==> src/rtl/multicycle_controller.sv <==
// Control unit for the multicycle ARM-subset datapath: main FSM, ALU decode,
// condition check with NZCV flags, and PC/register/memory write gating.
module multicycle_controller (
  input  logic       clk,
  input  logic       reset,
  input  logic [3:0] Cond,
  input  logic [1:0] Op,
  input  logic [5:0] Funct,
  input  logic [3:0] Rd,
  input  logic [3:0] ALUFlags,
  output logic       PCWrite,
  output logic       MemWrite,
  output logic       RegWrite,
  output logic       IRWrite,
  output logic       AdrSrc,
  output logic       ALUSrcA,
  output logic [1:0] ALUSrcB,
  output logic [1:0] ResultSrc,
  output logic [1:0] ImmSrc,
  output logic [1:0] RegSrc,
  output logic [1:0] ALUControl,
  output logic [3:0] State
);

  // state    | meaning
  // FETCH    | read instruction at PC, PC <= PC+4
  // DECODE   | read registers, compute PC+8, latch condition result
  // MEMADR   | compute load/store address
  // MEMREAD  | read data memory
  // MEMWB    | write loaded data to register file
  // MEMWRITE | write data memory
  // EXECUTER | ALU op with register operand
  // EXECUTEI | ALU op with immediate operand
  // ALUWB    | write ALU result to register file
  // BRANCH   | compute branch target, write PC
  typedef enum logic [3:0] {
    S_FETCH    = 4'd0,
    S_DECODE   = 4'd1,
    S_MEMADR   = 4'd2,
    S_MEMREAD  = 4'd3,
    S_MEMWB    = 4'd4,
    S_MEMWRITE = 4'd5,
    S_EXECUTER = 4'd6,
    S_EXECUTEI = 4'd7,
    S_ALUWB    = 4'd8,
    S_BRANCH   = 4'd9
  } state_t;

  typedef struct packed {
    logic       irwrite;
    logic       adrsrc;
    logic       alusrca;
    logic [1:0] alusrcb;
    logic [1:0] resultsrc;
    logic       aluop;
    logic       nextpc;
    logic       regw;
    logic       memw;
    logic       branch;
  } ctrl_t;

  state_t     state;
  state_t     state_nx;
  ctrl_t      ctrl;
  logic [3:0] flags;
  logic       condexl;
  logic       nowrite_l;
  logic       condex;
  logic       nowrite_dec;
  logic       arith;
  logic [1:0] alucontrol_d;
  logic [1:0] flagw;
  logic       pcs;

  function automatic ctrl_t ctrl_of(input state_t s);
    ctrl_t c;
    c = '0;
    case (s)
      S_FETCH: begin
        c.irwrite   = 1'b1;
        c.alusrca   = 1'b1;
        c.alusrcb   = 2'b10;
        c.resultsrc = 2'b10;
        c.nextpc    = 1'b1;
      end
      S_DECODE: begin
        c.alusrca   = 1'b1;
        c.alusrcb   = 2'b10;
        c.resultsrc = 2'b10;
      end
      S_MEMADR:   c.alusrcb = 2'b01;
      S_MEMREAD:  c.adrsrc  = 1'b1;
      S_MEMWB: begin
        c.resultsrc = 2'b01;
        c.regw      = 1'b1;
      end
      S_MEMWRITE: begin
        c.adrsrc = 1'b1;
        c.memw   = 1'b1;
      end
      S_EXECUTER: c.aluop = 1'b1;
      S_EXECUTEI: begin
        c.alusrcb = 2'b01;
        c.aluop   = 1'b1;
      end
      S_ALUWB:    c.regw = 1'b1;
      S_BRANCH: begin
        c.alusrcb   = 2'b01;
        c.resultsrc = 2'b10;
        c.branch    = 1'b1;
      end
      default: ;
    endcase
    return c;
  endfunction

  always_comb begin
    state_nx = S_FETCH;
    case (state)
      S_FETCH:  state_nx = S_DECODE;
      S_DECODE: begin
        case (Op)
          2'b00:   state_nx = Funct[5] ? S_EXECUTEI : S_EXECUTER;
          2'b01:   state_nx = S_MEMADR;
          2'b10:   state_nx = S_BRANCH;
          default: state_nx = S_FETCH;
        endcase
      end
      S_MEMADR:   state_nx = Funct[0] ? S_MEMREAD : S_MEMWRITE;
      S_MEMREAD:  state_nx = S_MEMWB;
      S_EXECUTER: state_nx = S_ALUWB;
      S_EXECUTEI: state_nx = S_ALUWB;
      default:    state_nx = S_FETCH;
    endcase
  end

  always_comb begin
    alucontrol_d = 2'b00;
    arith        = 1'b0;
    case (Funct[4:1])
      4'b0100: begin alucontrol_d = 2'b00; arith = 1'b1; end
      4'b0010: begin alucontrol_d = 2'b01; arith = 1'b1; end
      4'b0000: alucontrol_d = 2'b10;
      4'b1100: alucontrol_d = 2'b11;
      4'b1010: begin alucontrol_d = 2'b01; arith = 1'b1; end
      default: alucontrol_d = 2'b00;
    endcase
  end

  // NoWrite is latched in DECODE, before ALUOp is active, so decode it from the opcode directly
  assign nowrite_dec = (Op == 2'b00) && (Funct[4:1] == 4'b1010);
  assign ALUControl  = ctrl.aluop ? alucontrol_d : 2'b00;
  assign flagw       = ctrl.aluop ? {Funct[0], Funct[0] & arith} : 2'b00;

  always_comb begin
    condex = 1'b0;
    case (Cond)
      4'b0000: condex = flags[2];
      4'b0001: condex = ~flags[2];
      4'b0010: condex = flags[1];
      4'b0011: condex = ~flags[1];
      4'b0100: condex = flags[3];
      4'b0101: condex = ~flags[3];
      4'b0110: condex = flags[0];
      4'b0111: condex = ~flags[0];
      4'b1000: condex = flags[1] & ~flags[2];
      4'b1001: condex = ~flags[1] | flags[2];
      4'b1010: condex = (flags[3] == flags[0]);
      4'b1011: condex = (flags[3] != flags[0]);
      4'b1100: condex = ~flags[2] & (flags[3] == flags[0]);
      4'b1101: condex = flags[2] | (flags[3] != flags[0]);
      4'b1110: condex = 1'b1;
      default: condex = 1'b0;
    endcase
  end

  // Controls are registered from the next state so they line up with State
  always_ff @(posedge clk) begin
    if (reset) begin
      state     <= S_FETCH;
      ctrl      <= ctrl_of(S_FETCH);
      flags     <= 4'b0000;
      condexl   <= 1'b1;
      nowrite_l <= 1'b0;
    end else begin
      state <= state_nx;
      ctrl  <= ctrl_of(state_nx);
      if (state == S_DECODE) begin
        condexl   <= condex;
        nowrite_l <= nowrite_dec;
      end
      if ((state == S_EXECUTER) || (state == S_EXECUTEI)) begin
        if (flagw[1] && condexl) flags[3:2] <= ALUFlags[3:2];
        if (flagw[0] && condexl) flags[1:0] <= ALUFlags[1:0];
      end
    end
  end

  assign pcs       = ((Rd == 4'd15) && ctrl.regw) || ctrl.branch;
  assign PCWrite   = ctrl.nextpc | (pcs & condexl);
  assign RegWrite  = ctrl.regw & condexl & ~nowrite_l;
  assign MemWrite  = ctrl.memw & condexl;
  assign IRWrite   = ctrl.irwrite;
  assign AdrSrc    = ctrl.adrsrc;
  assign ALUSrcA   = ctrl.alusrca;
  assign ALUSrcB   = ctrl.alusrcb;
  assign ResultSrc = ctrl.resultsrc;
  assign ImmSrc    = Op;
  assign RegSrc    = {(Op == 2'b01), (Op == 2'b10)};
  assign State     = state;

endmodule

==> config.mk <==
export PLATFORM = ihp-sg13g2
export DESIGN_NAME = multicycle_controller
export DESIGN_NICKNAME = d
export VERILOG_FILES = /design/src/rtl/multicycle_controller.sv
export SDC_FILE = /design/constraint.sdc
export NUM_CORES = 1
export LEC_CHECK = 0
export ABC_AREA = 1
export BUFFER_PORTS_ARGS = -buffer_cell sg13g2_buf_2
export CORE_MARGIN = 20
export CORE_UTILIZATION = 25
export CTS_BUF_LIST = sg13g2_buf_8
export CTS_CLUSTER_DIAMETER = 60
export DETAILED_ROUTE_END_ITERATION = 12
export HOLD_SLACK_MARGIN = 0.12
export PLACE_DENSITY_LB_ADDON = 0.25
export SLEW_MARGIN = 10
export SYNTH_ARGS = -nofsm -noshare
export SYNTH_HDL_FRONTEND = slang
export SYNTH_SLANG_ARGS = --single-unit
==> constraint.sdc <==
create_clock -name clk -period 2.3 [get_ports clk]
set_input_delay 0.46 -clock clk [delete_from_list [all_inputs] [get_ports clk]]
set_output_delay 0.46 -clock clk [all_outputs]
set_load 0.005 [all_outputs]
# Yosys cells after proc, flatten, opt, wreduce, memory -nomap -nowiden
# Index checks and enable logic that the tools add are counted.
[totals] reg_bits=21 output_inout_bits=20 elab_cells=106
[classes] eq_ne=37 n_reduce_logical=22 mux=18 bitwise_logic=15
[ops] op="equality test 4 bit (second input constant)" n=12
[ops] op="equality test 4 x 3 -> 1 bit (second input constant)" n=11
[ops] op="equality test 4 x 2 -> 1 bit (second input constant)" n=7
[ops] op="one-hot mux 4 bit (5 select lines)" n=1
[ops] op="zero test 4 bit" n=4
[ops] op="one-hot mux 1 bit (15 select lines)" n=1
[ops] op="equality test 4 x 1 -> 1 bit (second input constant)" n=3
[ops] op="one-hot mux 4 bit (3 select lines)" n=1
[ops] op="OR reduction 2 bit" n=6
[ops] op="two-way mux 1 bit" n=9
[ops] op="OR reduction 3 bit" n=3
[ops] op="one-hot mux 2 bit (2 select lines)" n=2
[ops] op="bitwise AND 1 bit" n=7
[ops] op="one-hot mux 2 bit (3 select lines)" n=1
[ops] op="inverter 1 bit" n=5
[ops] op="logical AND 1 bit" n=4
[ops] op="two-way mux 2 bit" n=2
[ops] op="AND reduction 2 bit" n=2
[ops] op="two-way mux 3 bit" n=1
[ops] op="OR 1 bit" n=3
[ops] op="equality test 2 x 1 -> 1 bit (second input constant)" n=1
[ops] op="equality test 2 bit (second input constant)" n=1
[ops] op="zero test 2 bit" n=1
[ops] op="logical OR 1 bit" n=2
[ops] op="other kinds (2)" n=2

# Longest topological paths before layout
# Gate-level depths: netlist (run 1).
[depth] word_depth=7 mapped_depth=11 depth_no_buf=11

# Least setup slack after synthesis (run 1)
# OpenSTA, ideal clock, no wires.
[synth_path] path_kind="input to output" start="in Funct[2]" end="out ALUControl[0]" path_slack_ns=1.097 arrival_time_ns=0.743 cell_stages=4 cell_sequence="inv_1 > nor3_1 > inv_1 > a21oi_1"
[synth_between] elab_chain_cells=4 word_cells_on_any_way=7 cone_classes="3 x eq/ne; 2 x mux; 2 x reduce/logical"
[synth_rtl] item="start, declared" line="8" rtl="input logic [5:0] Funct,"
[synth_rtl] item="equality test 4 bit / equality test 4 x 2 -> 1 bit (equally long branches)" line="140" rtl="case (Funct[4:1])"
[synth_rtl] item="OR reduction 2 bit (no line)"
[synth_rtl] item="one-hot mux 2 bit (3 select lines) (*)" line="140"
[synth_rtl] item="two-way mux 2 bit (*)" line="152" rtl="assign ALUControl = ctrl.aluop ? alucontrol_d : 2'b00;"
[synth_rtl] item="end, declared" line="21" rtl="output logic [1:0] ALUControl,"
# Every way passes the cells marked *; elsewhere a longest branch is shown, timed or not.

# Worst setup path in the final report (run 1)
# Same ends and word-level chain as after synthesis.

==> Implementation_results.wiki, run 1 <==
{| class="wikitable"
! Metric !! Value
|-
| End of the worst register-to-register path || flags[1]
|-
| Ordered cell list for the critical path || buf_2 -> inv_1 -> nor3_1 -> inv_1 -> a21oi_1 -> buf_2
|-
| Number of library cell types mapped by synthesis || 20
|-
| Worst-Skew Late Latency || 0.14 ns
|-
| Wire length on Metal3 || 1710 um
|-
| Well tap count || 0
|-
| Slowest stage cell, crit path || sg13g2_nor3_1
|-
| Pins over their fanout limit || 0
|-
| Quantity of gates resized following cts || 0
|-
| Count of fill cells added during filler insertion || 536
|-
| Startpoint kind of the worst setup timing path || primary input
|-
| Maxcap violations || 0
|-
| Final count of negative-setup-slack endpoints || 0
|-
| Quantity of hold-fixing buffers added after cts || 0
|-
| Worst path buffer plus inverter count || 4
|-
| TritonCTS clock tree || done
|-
| Die X || 130 um
|-
| Max-slew headroom at the worst pin || 89.5%
|-
| Max Buffers Root-to-Sink || 2
|-
| Worst reg-to-reg path cell count || 5
|-
| Gate power share || 10.2%
|-
| Crit path DAT || 0.92 ns
|-
| Proportion of layout cells with a drive suffix above 1 || 24.5%
|-
| Leakage || 330 nW
|-
| Wire length of the first global-routing pass || 6490 um
|-
| Count of non-filler cells in the finished layout || 208
|-
| Die Height || 130 um
|-
| Area Overhead vs Synth || 29.0%
|-
| Number of search-and-repair iterations in the first detailed-routing pass || 4
|-
| Setup Total Neg Slack || 0 ns
|-
| Post-layout power || 0.824 mW
|-
| Overall track demand over capacity in global routing || 3.45%
|-
| Tightest Pin Transition || 0.262 ns
|-
| Fin crit share || 59.9%
|-
| Number of placed instances, taps included || 203
|-
| Antenna violations before repair || 0
|-
| Via count || 988
|-
| Via count of the first global-routing pass || 1094
|-
| Initial core utilization || 26.0%
|-
| Hold Path Class || reg -> reg
|-
| Number of diodes added for antenna fixing || 0
|-
| Run status || complete, no violations
|-
| Power density over cell area || 317 nW/um2
|-
| Die area || 16800 um2
|-
| Clock network power share || 29.7%
|-
| Longest individual stage delay on the worst path || 0.12 ns
|-
| Max rail drop VDD || 1.13 mV
|-
| Worst setup path startpoint || Funct[2]
|-
| Number of pins with negative max-slew slack in the final report || 0
|-
| Final weighted congestion in routability-driven placement || 0.546
|-
| Pin count of the biggest net entering global routing || 7
|-
| Metal2 wire length || 2230 um
|-
| Achievable Freq || 726 MHz
|-
| CP required || 1.84 ns
|-
| R2r setup slk || 1.19 ns
|-
| Initial drt markers || 30
|-
| Number of clock buffers inserted by TritonCTS || 5
|-
| Max H-tree Level || 2
|-
| HPWL after detailed placement || 3410 um
|-
| Clock skew || 0.00170 ns
|-
| Drc violations || 0
|-
| Critical Path Stages || 6
|-
| Largest fanout on the critical path || 3
|-
| R2R Path Start || State[1]
|-
| Number of nets in the final layout || 232
|-
| Synth Cell Area || 2020 um2
|-
| Min Tclk post-route || 1.38 ns
|-
| Kind of capture point of the worst setup path || output pin
|-
| Sequential fraction of design power || 60.1%
|-
| Avg Cell Area, Syn || 13.5 um2
|-
| Total number of clock tree sinks || 20
|-
| Number of placement rows || 23
|-
| Number of register bits inferred by synthesis || 20
|-
| Count of input and output buffers || 41
|-
| Internal Pwr Total || 0.687 mW
|-
| Crit path kind || in -> out
|-
| I/O pin total || 42
|-
| Number of synthesis warnings || 1
|-
| Switching share of total power || 16.6%
|-
| RSZ-0062 raised after global routing || false
|-
| Worst setup path endpoint || ALUControl[0]
|-
| Post-CTS Setup Repair Bufs || 0
|-
| Routed length per instance || 18.9 um
|-
| Cell at the root of the clock tree || sg13g2_buf_8
|-
| Switching power of the nets || 0.137 mW
|-
| Leftover overflow at the end of global routing || 0
|-
| DR WL Metal4 || 0 um
|-
| Placeable core region || 7760 um2
|-
| Detailed-route wire length || 3940 um
|-
| Vias per inst || 4.75
|-
| CP top delay family || buffers and inverters
|-
| Number of failing hold endpoints at the final stage || 0
|-
| Clock-pin slew on the worst setup and hold paths || 0.02 ns
|-
| Part of the Yosys area used for sequential elements || 48.6%
|-
| Count of mapped cells out of synthesis || 149
|-
| Final ANT Viol Nets || 0
|}
-- layout by cell type (no fill, tap or decap), types with 4 or more instances in the layout --
| cell | n |
|---|---|
| sg13g2_nor3_1 | 4 |
| sg13g2_nand3_1 | 12 |
| sg13g2_o21ai_1 | 7 |
| sg13g2_buf_2 | 41 |
| sg13g2_nand2_1 | 31 |
| sg13g2_nor2_1 | 11 |
| sg13g2_nor2b_1 | 5 |
| sg13g2_buf_8 | 5 |
| sg13g2_a21oi_1 | 11 |
| sg13g2_dfrbpq_1 | 20 |
| sg13g2_tiehi | 20 |
| sg13g2_inv_1 | 24 |
-- routing by layer --
| metal | share of wire, % | GRT usage, % |
|---|---|---|
| Metal5 | 0 | 0 |
| Metal4 | 0 | 0 |
| Metal3 | 43 | 5.35 |
| Metal2 | 57 | 8.89 |
-- power groups by stage --
stage | Combinational [mW] | Clock, mW | Sequential [mW]
2_1_floorplan | 0.0454 | 0 | 0.498
3_3_place_gp | 0.0859 | 0 | 0.499
3_5_place_dp | 0.0857 | 0 | 0.499
4_1_cts | 0.0860 | 0.252 | 0.495
5_1_grt | 0.0971 | 0.263 | 0.497
6_report | 0.0844 | 0.244 | 0.495
-- cells in the mapped netlist (all sizes together) --
cell type,instances,area (um2)
nand2,33,247
inv,24,131
dfrbpq,20,980
nand3,12,109
nor2,12,90.7
a21oi,11,99.8
buf,8,58.1
o21ai,7,63.5
nor2b,5,45.4
nor3,5,52.6
nand4,3,32.7
and2,2,18.1
nand2b,2,18.1
xor2,2,29.0
nand3b,1,12.7
nor4,1,21.8
tiehi,1,7.26
-- layout make-up --
class                   count  area, um2  area share (%)
inverters                  24        131            5.02
repair buffers             43        386            14.9
flip-flops and latches     20        980            37.7
multi-input cells          96        840            32.3
tie cells                  20        145            5.58
clock buffers               5        118            4.54
-- registers in the layout (all words and copies together), names as in the netlist --
register,cells
flags,4
condexl,1
ALUSrcB,1
ctrl,5
ResultSrc,2
nowrite_l,1
ALUSrcA,1
AdrSrc,1
State,4
-- how the worst min path moves through the flow --
| stage | to | start | slack [ns] | cells after the start |
|---|---|---|---|---|
| 4_1_cts | nowrite_l | nowrite_l | 0.30 | 2 |
| 6_report | nowrite_l | nowrite_l | 0.30 | 2 |
| 2_1_floorplan | nowrite_l | nowrite_l | 0.28 | 2 |
| 3_5_place_dp | nowrite_l | nowrite_l | 0.30 | 2 |
| 5_1_grt | flags[1] | flags[1] | 0.33 | 2 |
| 3_3_place_gp | flags[1] | flags[1] | 0.30 | 2 |
-- cell families after synthesis --
| logic type | synth area share [%] |
|---|---|
| xor+xnor | 1.44 |
| buf+inv | 9.36 |
| simple gates | 32.1 |
| other cells | 0.360 |
| compound gates | 8.10 |
| flops | 48.6 |
-- metrics by stage --
step | worst slack, ns | hold WS [ns] | instance area [um2] | util (%)
CTS | 0.923 | 0.305 | 2600 | 33.5
global route | 0.848 | 0.331 | 2600 | 33.5
detailed placement | 0.924 | 0.297 | 2480 | 32.0
floorplan | 1.10 | 0.277 | 2150 | -
finish | 0.923 | 0.302 | 2600 | 33.5
global placement | 0.936 | 0.298 | 2480 | 32.0
-- worst register-to-register path, stage delays in order (launching register included) --
cell	delay, ns
sg13g2_dfrbpq_1	0.22
sg13g2_nand3b_1	0.22
sg13g2_nor4_2	0.26
sg13g2_nand2_2	0.13
sg13g2_o21ai_1	0.11
sg13g2_a21oi_1	0.04
(Power assumes the default switching activity.)
==> inputs of run 2 (changes only) <==
==> constraint.sdc (replaced) <==
create_clock -name clk -period 1.16 [get_ports clk]
set_input_delay 0.232 -clock clk [delete_from_list [all_inputs] [get_ports clk]]
set_output_delay 0.232 -clock clk [all_outputs]
set_load 0.005 [all_outputs]
==> Implementation_results.wiki, run 2 (same netlist as run 1, synthesis figures left out) <==
{| class="wikitable"
! Metric !! Value
|-
| Crit path DAT || 1.05 ns (+0.13 ns)
|-
| Placeable core region || 7760 um2 (unchanged)
|-
| Pins over their fanout limit || 0 (unchanged)
|-
| Count of input and output buffers || 41 (unchanged)
|-
| Final ANT Viol Nets || 0 (unchanged)
|-
| Clock-pin slew on the worst setup and hold paths || 0.03 ns (about the same)
|-
| Run status || complete, no violations
|-
| Final weighted congestion in routability-driven placement || 0.543 (-0.46%)
|-
| Via count of the first global-routing pass || 1126 (+2.9%)
|-
| Final count of negative-setup-slack endpoints || 0 (unchanged)
|-
| Max H-tree Level || 2 (unchanged)
|-
| Commonest cells after routing, fill and taps aside || sg13g2_buf_2, sg13g2_nand2_1, sg13g2_inv_1, sg13g2_dfrbpq_1, sg13g2_tiehi
|-
| Gate power share || 10.3% (about the same)
|-
| TritonCTS clock tree || done
|-
| Worst reg-to-reg path cell count || 10 (+5)
|-
| Fin crit share || 88.9%
|-
| Cell at the root of the clock tree || sg13g2_buf_8
|-
| Min Tclk post-route || 1.03 ns
|-
| RSZ-0062 raised after global routing || false
|-
| CP required || 1.18 ns (-0.66 ns)
|-
| Number of failing hold endpoints at the final stage || 0 (unchanged)
|-
| Number of clock buffers inserted by TritonCTS || 5 (unchanged)
|-
| Die area || 16800 um2 (unchanged)
|-
| Number of pins with negative max-slew slack in the final report || 0 (unchanged)
|-
| Flip-flop count of the largest register after layout || 5 (unchanged)
|-
| Switching power of the nets || 0.274 mW (+100%)
|-
| Clock skew || 0.00201 ns (+0.000312 ns)
|-
| Max Buffers Root-to-Sink || 2 (unchanged)
|-
| Via count || 1041 (+5.4%)
|-
| Hold Path Class || in -> reg
|-
| Max rail drop VDD || 2.28 mV (+100%)
|-
| Clock network power share || 29.7% (about the same)
|-
| Achievable Freq || 970 MHz
|-
| Die X || 130 um (unchanged)
|-
| Drc violations || 0 (unchanged)
|-
| Tightest Pin Transition || 0.151 ns (-0.111 ns)
|-
| Vias per inst || 4.93 (+3.9%)
|-
| Leakage || 328 nW (-0.62%)
|-
| I/O pin total || 42 (unchanged)
|-
| Antenna violations before repair || 0 (unchanged)
|-
| HPWL after detailed placement || 3470 um (+1.8%)
|-
| Initial drt markers || 27 (-10%)
|-
| Number of placement rows || 23 (unchanged)
|-
| Die Height || 130 um (unchanged)
|-
| Detailed-route wire length || 4020 um (+2.2%)
|-
| Maxcap violations || 0 (unchanged)
|-
| Worst Hold Margin || 0.259 ns (-0.0422 ns)
|-
| Power density over cell area || 625 nW/um2 (+97%)
|-
| Leftover overflow at the end of global routing || 0 (unchanged)
|-
| R2r setup slk || 0.13 ns (-1.06 ns)
|-
| Post-CTS Setup Repair Bufs || 0 (unchanged)
|-
| Overall track demand over capacity in global routing || 3.52% (+0.071 points)
|-
| Area Overhead vs Synth || 30.1%
|-
| Setup Total Neg Slack || 0 ns (unchanged)
|-
| Startpoint kind of the worst setup timing path || flop
|-
| Number of nets in the final layout || 235 (+1.3%)
|-
| Pin count of the biggest net entering global routing || 8 (+1)
|-
| Number of search-and-repair iterations in the first detailed-routing pass || 4 (unchanged)
|-
| Switching share of total power || 16.7% (+0.11 points)
|-
| Worst-Skew Late Latency || 0.14 ns (about the same)
|-
| Routed length per instance || 19.1 um (+0.71%)
|-
| Register bank with the most flops || ctrl
|-
| Total non-filler cell area in the finished layout || 2620 um2 (+0.84%)
|-
| Initial core utilization || 26.0% (unchanged)
|-
| Count of non-filler cells in the finished layout || 211 (+1.4%)
|-
| Internal Pwr Total || 1.36 mW (+98%)
|-
| Proportion of layout cells with a drive suffix above 1 || 24.2% (-0.35 points)
|-
| Wire length of the first global-routing pass || 6610 um (+1.8%)
|-
| Most common cell after layout, fill and taps aside || sg13g2_buf_2
|-
| Kind of capture point of the worst setup path || flop
|-
| Sequential fraction of design power || 60.0% (about the same)
|-
| Crit path kind || reg -> reg
|-
| Max-slew headroom at the worst pin || 94.0% (+4.4 points)
|-
| Largest fanout on the critical path || 4 (+1)
|-
| Number of diodes added for antenna fixing || 0 (unchanged)
|-
| Hold Path Stages || 3 (+1)
|-
| Total number of clock tree sinks || 20 (unchanged)
|-
| Well tap count || 0 (unchanged)
|-
| Quantity of hold-fixing buffers added after cts || 0 (unchanged)
|-
| Quantity of gates resized following cts || 0 (unchanged)
|-
| Number of placed instances, taps included || 206 (+1.5%)
|-
| Placed cell area || 2500 um2 (+0.88%)
|}
## run 2: metrics by stage
stage | setup WS (ns) | utilization, % | power [mW]
3_3_place_gp | 0.139 | 32.3 | 1.16
2_1_floorplan | 0.239 | - | 1.08
6_report | 0.129 | 33.8 | 1.64
3_5_place_dp | 0.145 | 32.3 | 1.16
5_1_grt | 0.0104 | 33.8 | 1.70
4_1_cts | 0.135 | 33.8 | 1.66
## run 2: area by class of cell
class,count,area (um2)
clock buffer,5,118
fill,536,5140
inverter,24,131
multi-input combinational,96,840
sequential,20,980
tie,20,145
timing repair buffer,46,408
## run 2: power groups by stage
stage | clock (mW) | sequential [mW] | combinational [mW]
6_report | 0.486 | 0.983 | 0.169
5_1_grt | 0.521 | 0.985 | 0.193
4_1_cts | 0.501 | 0.983 | 0.172
3_5_place_dp | 0 | 0.990 | 0.171
3_3_place_gp | 0 | 0.991 | 0.172
2_1_floorplan | 0 | 0.987 | 0.0900
## run 2: critical path, cell delays in order, from the launching register on
cell	delay, ns
sg13g2_dfrbpq_1	0.19
sg13g2_inv_1	0.05
sg13g2_nor3_2	0.09
sg13g2_nand2_2	0.09
sg13g2_buf_1	0.09
sg13g2_nor2b_1	0.09
sg13g2_inv_1	0.08
sg13g2_o21ai_1	0.07
sg13g2_nor2_1	0.07
sg13g2_nor2_2	0.05
sg13g2_a21oi_1	0.03
## run 2: final timing paths
check | startpoint | endpoint
setup / recovery | State[0] | ctrl[3]
hold / removal | ALUFlags[2] | flags[2]
setup reg to reg | State[0] | ctrl[3]
hold reg to reg | nowrite_l | nowrite_l
## run 2: layer usage
| layer | wire [um] | track usage (%) | up-vias |
|---|---|---|---|
| Metal1 | - | - | 592 |
| Metal2 | 2220 | 9.03 | 447 |
| Metal3 | 1800 | 5.50 | 2 |
| Metal5 | 0 | 0 | - |
| Metal4 | 4 | 0 | 0 |
==> inputs of run 3 (changes only) <==
--- a/config.mk
+++ b/config.mk
@@ -13,7 +13,7 @@
 export CTS_CLUSTER_DIAMETER = 60
 export DETAILED_ROUTE_END_ITERATION = 12
 export HOLD_SLACK_MARGIN = 0.12
-export PLACE_DENSITY_LB_ADDON = 0.25
+export PLACE_DENSITY = 0.58
 export SLEW_MARGIN = 10
 export SYNTH_ARGS = -nofsm -noshare
 export SYNTH_HDL_FRONTEND = slang
==> Implementation_results.wiki, run 3 (same netlist as run 1, synthesis figures left out) <==
{| class="wikitable"
! Metric !! Value
|-
| Run status || complete, no violations
|-
| Max-slew headroom at the worst pin || 93.9% (-0.11 points)
|-
| Antenna violations before repair || 0 (unchanged)
|-
| Maxcap violations || 0 (unchanged)
|-
| Quantity of hold-fixing buffers added after cts || 0 (unchanged)
|-
| RSZ-0062 raised after global routing || false
|-
| Area Overhead vs Synth || 29.7%
|-
| Initial drt markers || 29 (+7.4%)
|-
| Number of placement rows || 23 (unchanged)
|-
| Count of input and output buffers || 41 (unchanged)
|-
| Kind of capture point of the worst setup path || flop
|-
| Via count || 1031 (-0.96%)
|-
| Min Tclk post-route || 1.00 ns (-0.0288 ns)
|-
| Crit path DAT || 1.01 ns (-0.04 ns)
|-
| R2R Path Start || State[0]
|-
| Setup Total Neg Slack || 0 ns (unchanged)
|-
| Quantity of gates resized following cts || 0 (unchanged)
|-
| Total number of clock tree sinks || 20 (unchanged)
|-
| Post-layout power || 1.64 mW (-0.16%)
|-
| Worst reg-to-reg path cell count || 9 (-1)
|-
| Initial core utilization || 26.0% (unchanged)
|-
| Max Buffers Root-to-Sink || 2 (unchanged)
|-
| Die Height || 130 um (unchanged)
|-
| Most common cell after layout, fill and taps aside || sg13g2_buf_2
|-
| Capture endpoint of the worst hold path || State[3]
|-
| Placed cell area || 2500 um2 (-0.29%)
|-
| Wire length of the first global-routing pass || 6280 um (-5.0%)
|-
| Slowest stage cell, crit path || sg13g2_dfrbpq_1
|-
| Final weighted congestion in routability-driven placement || 0.506 (-6.8%)
|-
| Max H-tree Level || 2 (unchanged)
|-
| Fin crit share || 86.4% (-2.5 points)
|-
| Largest fanout on the critical path || 5 (+1)
|-
| Final ANT Viol Nets || 0 (unchanged)
|-
| Leakage || 327 nW (-0.27%)
|-
| Number of failing hold endpoints at the final stage || 0 (unchanged)
|-
| End of the worst register-to-register path || ctrl[3]
|-
| Pins over their fanout limit || 0 (unchanged)
|-
| Worst-Skew Late Latency || 0.14 ns (about the same)
|-
| Power density over cell area || 625 nW/um2 (+0.12%)
|-
| Cell at the root of the clock tree || sg13g2_buf_8
|-
| Count of non-filler cells in the finished layout || 210 (-0.47%)
|-
| Number of diodes added for antenna fixing || 0 (unchanged)
|-
| Die area || 16800 um2 (unchanged)
|-
| R2r setup slk || 0.16 ns (+0.03 ns)
|-
| Dominant cell type by count on the critical path || sg13g2_inv_1
|-
| Placeable core region || 7760 um2 (unchanged)
|-
| Hold path start || reset
|-
| Post-CTS Setup Repair Bufs || 0 (unchanged)
|-
| Die X || 130 um (unchanged)
|-
| Proportion of layout cells with a drive suffix above 1 || 24.3% (+0.12 points)
|-
| Achievable Freq || 998 MHz (+2.9%)
|-
| Number of search-and-repair iterations in the first detailed-routing pass || 4 (unchanged)
|-
| Hold Path Class || in -> reg
|-
| Total non-filler cell area in the finished layout || 2610 um2 (-0.28%)
|-
| Commonest cells after routing, fill and taps aside || sg13g2_buf_2, sg13g2_nand2_1, sg13g2_inv_1, sg13g2_dfrbpq_1, sg13g2_tiehi
|-
| Drc violations || 0 (unchanged)
|-
| Number of placed instances, taps included || 205 (-0.49%)
|-
| Flip-flop count of the largest register after layout || 5 (unchanged)
|-
| Leftover overflow at the end of global routing || 0 (unchanged)
|-
| TritonCTS clock tree || done
|-
| Overall track demand over capacity in global routing || 3.42% (-0.10 points)
|-
| I/O pin total || 42 (unchanged)
|-
| Startpoint kind of the worst setup timing path || flop
|-
| Vias per inst || 4.91 (-0.49%)
|-
| HPWL after detailed placement || 3510 um (+1.1%)
|-
| CP required || 1.17 ns (about the same)
|-
| Routed length per instance || 19.2 um (+0.95%)
|-
| Clock-pin slew on the worst setup and hold paths || 0.03 ns (about the same)
|-
| Detailed-route wire length || 4040 um (+0.47%)
|-
| Max rail drop VDD || 6.09 mV (+170%)
|-
| Well tap count || 0 (unchanged)
|-
| Final count of negative-setup-slack endpoints || 0 (unchanged)
|-
| Register bank with the most flops || ctrl
|-
| Crit path kind || reg -> reg
|-
| Tightest Pin Transition || 0.154 ns (+0.00272 ns)
|-
| Ordered cell list for the critical path || inv_1 -> nor3_2 -> nand2_2 -> inv_1 -> nand2_1 -> o21ai_1 -> nor2_1 -> nor2_2 -> a21oi_1
|-
| Pin count of the biggest net entering global routing || 9 (+1)
|-
| Number of nets in the final layout || 234 (-0.43%)
|-
| Via count of the first global-routing pass || 1059 (-6.0%)
|-
| Clock skew || 0.00200 ns (-0.00000594 ns)
|-
| Number of clock buffers inserted by TritonCTS || 5 (unchanged)
|-
| Number of pins with negative max-slew slack in the final report || 0 (unchanged)
|-
| Hold Path Stages || 2 (-1)
|-
| Longest individual stage delay on the worst path || 0.20 ns (about the same)
|}
-- run 3: cell count changes in the layout (fill, tap and decap cells not counted), sizes merged --
| cell | before | now |
|---|---|---|
| buf | 51 | 50 |
-- run 3: routing by layer --
metal   track usage (%)  wire length (um)  vias to the layer above
Metal3             5.64              1910                        4
Metal1                -                 -                      584
Metal4                0                17                        0
Metal5                0                 0                        -
Metal2             8.36              2110                      443
-- run 3: stage by stage --
stage               utilization, %  hold WS [ns]  setup slack, ns
floorplan                        -         0.277            0.239
global placement              32.2         0.296            0.123
detailed placement            32.2         0.299            0.118
CTS                           33.7         0.252            0.166
global route                  33.7         0.269           0.0707
finish                        33.7         0.255            0.158
-- run 3: critical path, delay by kind of cell, from the launching register on --
kind	cells	cell delay [ns]
AND/OR/NAND/NOR	5	0.41
flip-flops	1	0.20
AO/OA/AOI/OAI	2	0.17
buffers and inverters	2	0.11
-- run 3: worst max path at each step --
stage / end / startpoint
after floorplan: flags[0] / State[2]
after global placement: condexl / Cond[1]
after detailed placement: condexl / Cond[1]
after CTS: ctrl[3] / State[0]
after global routing: ctrl[3] / State[0]
final: ctrl[3] / State[0]
-- run 3: cell type report --
class                   count  area, um2
clock buffers               5        118
repair buffers             45        401
tie cells                  20        145
multi-input cells          96        840
fillers                   544       5150
inverters                  24        131
flip-flops and latches     20        980
-- run 3: report_power, final --
part           switching (mW)  total [mW]  internal, mW
registers              0.0127       0.983         0.970
logic                  0.0926       0.168        0.0751
clock network           0.168       0.485         0.317
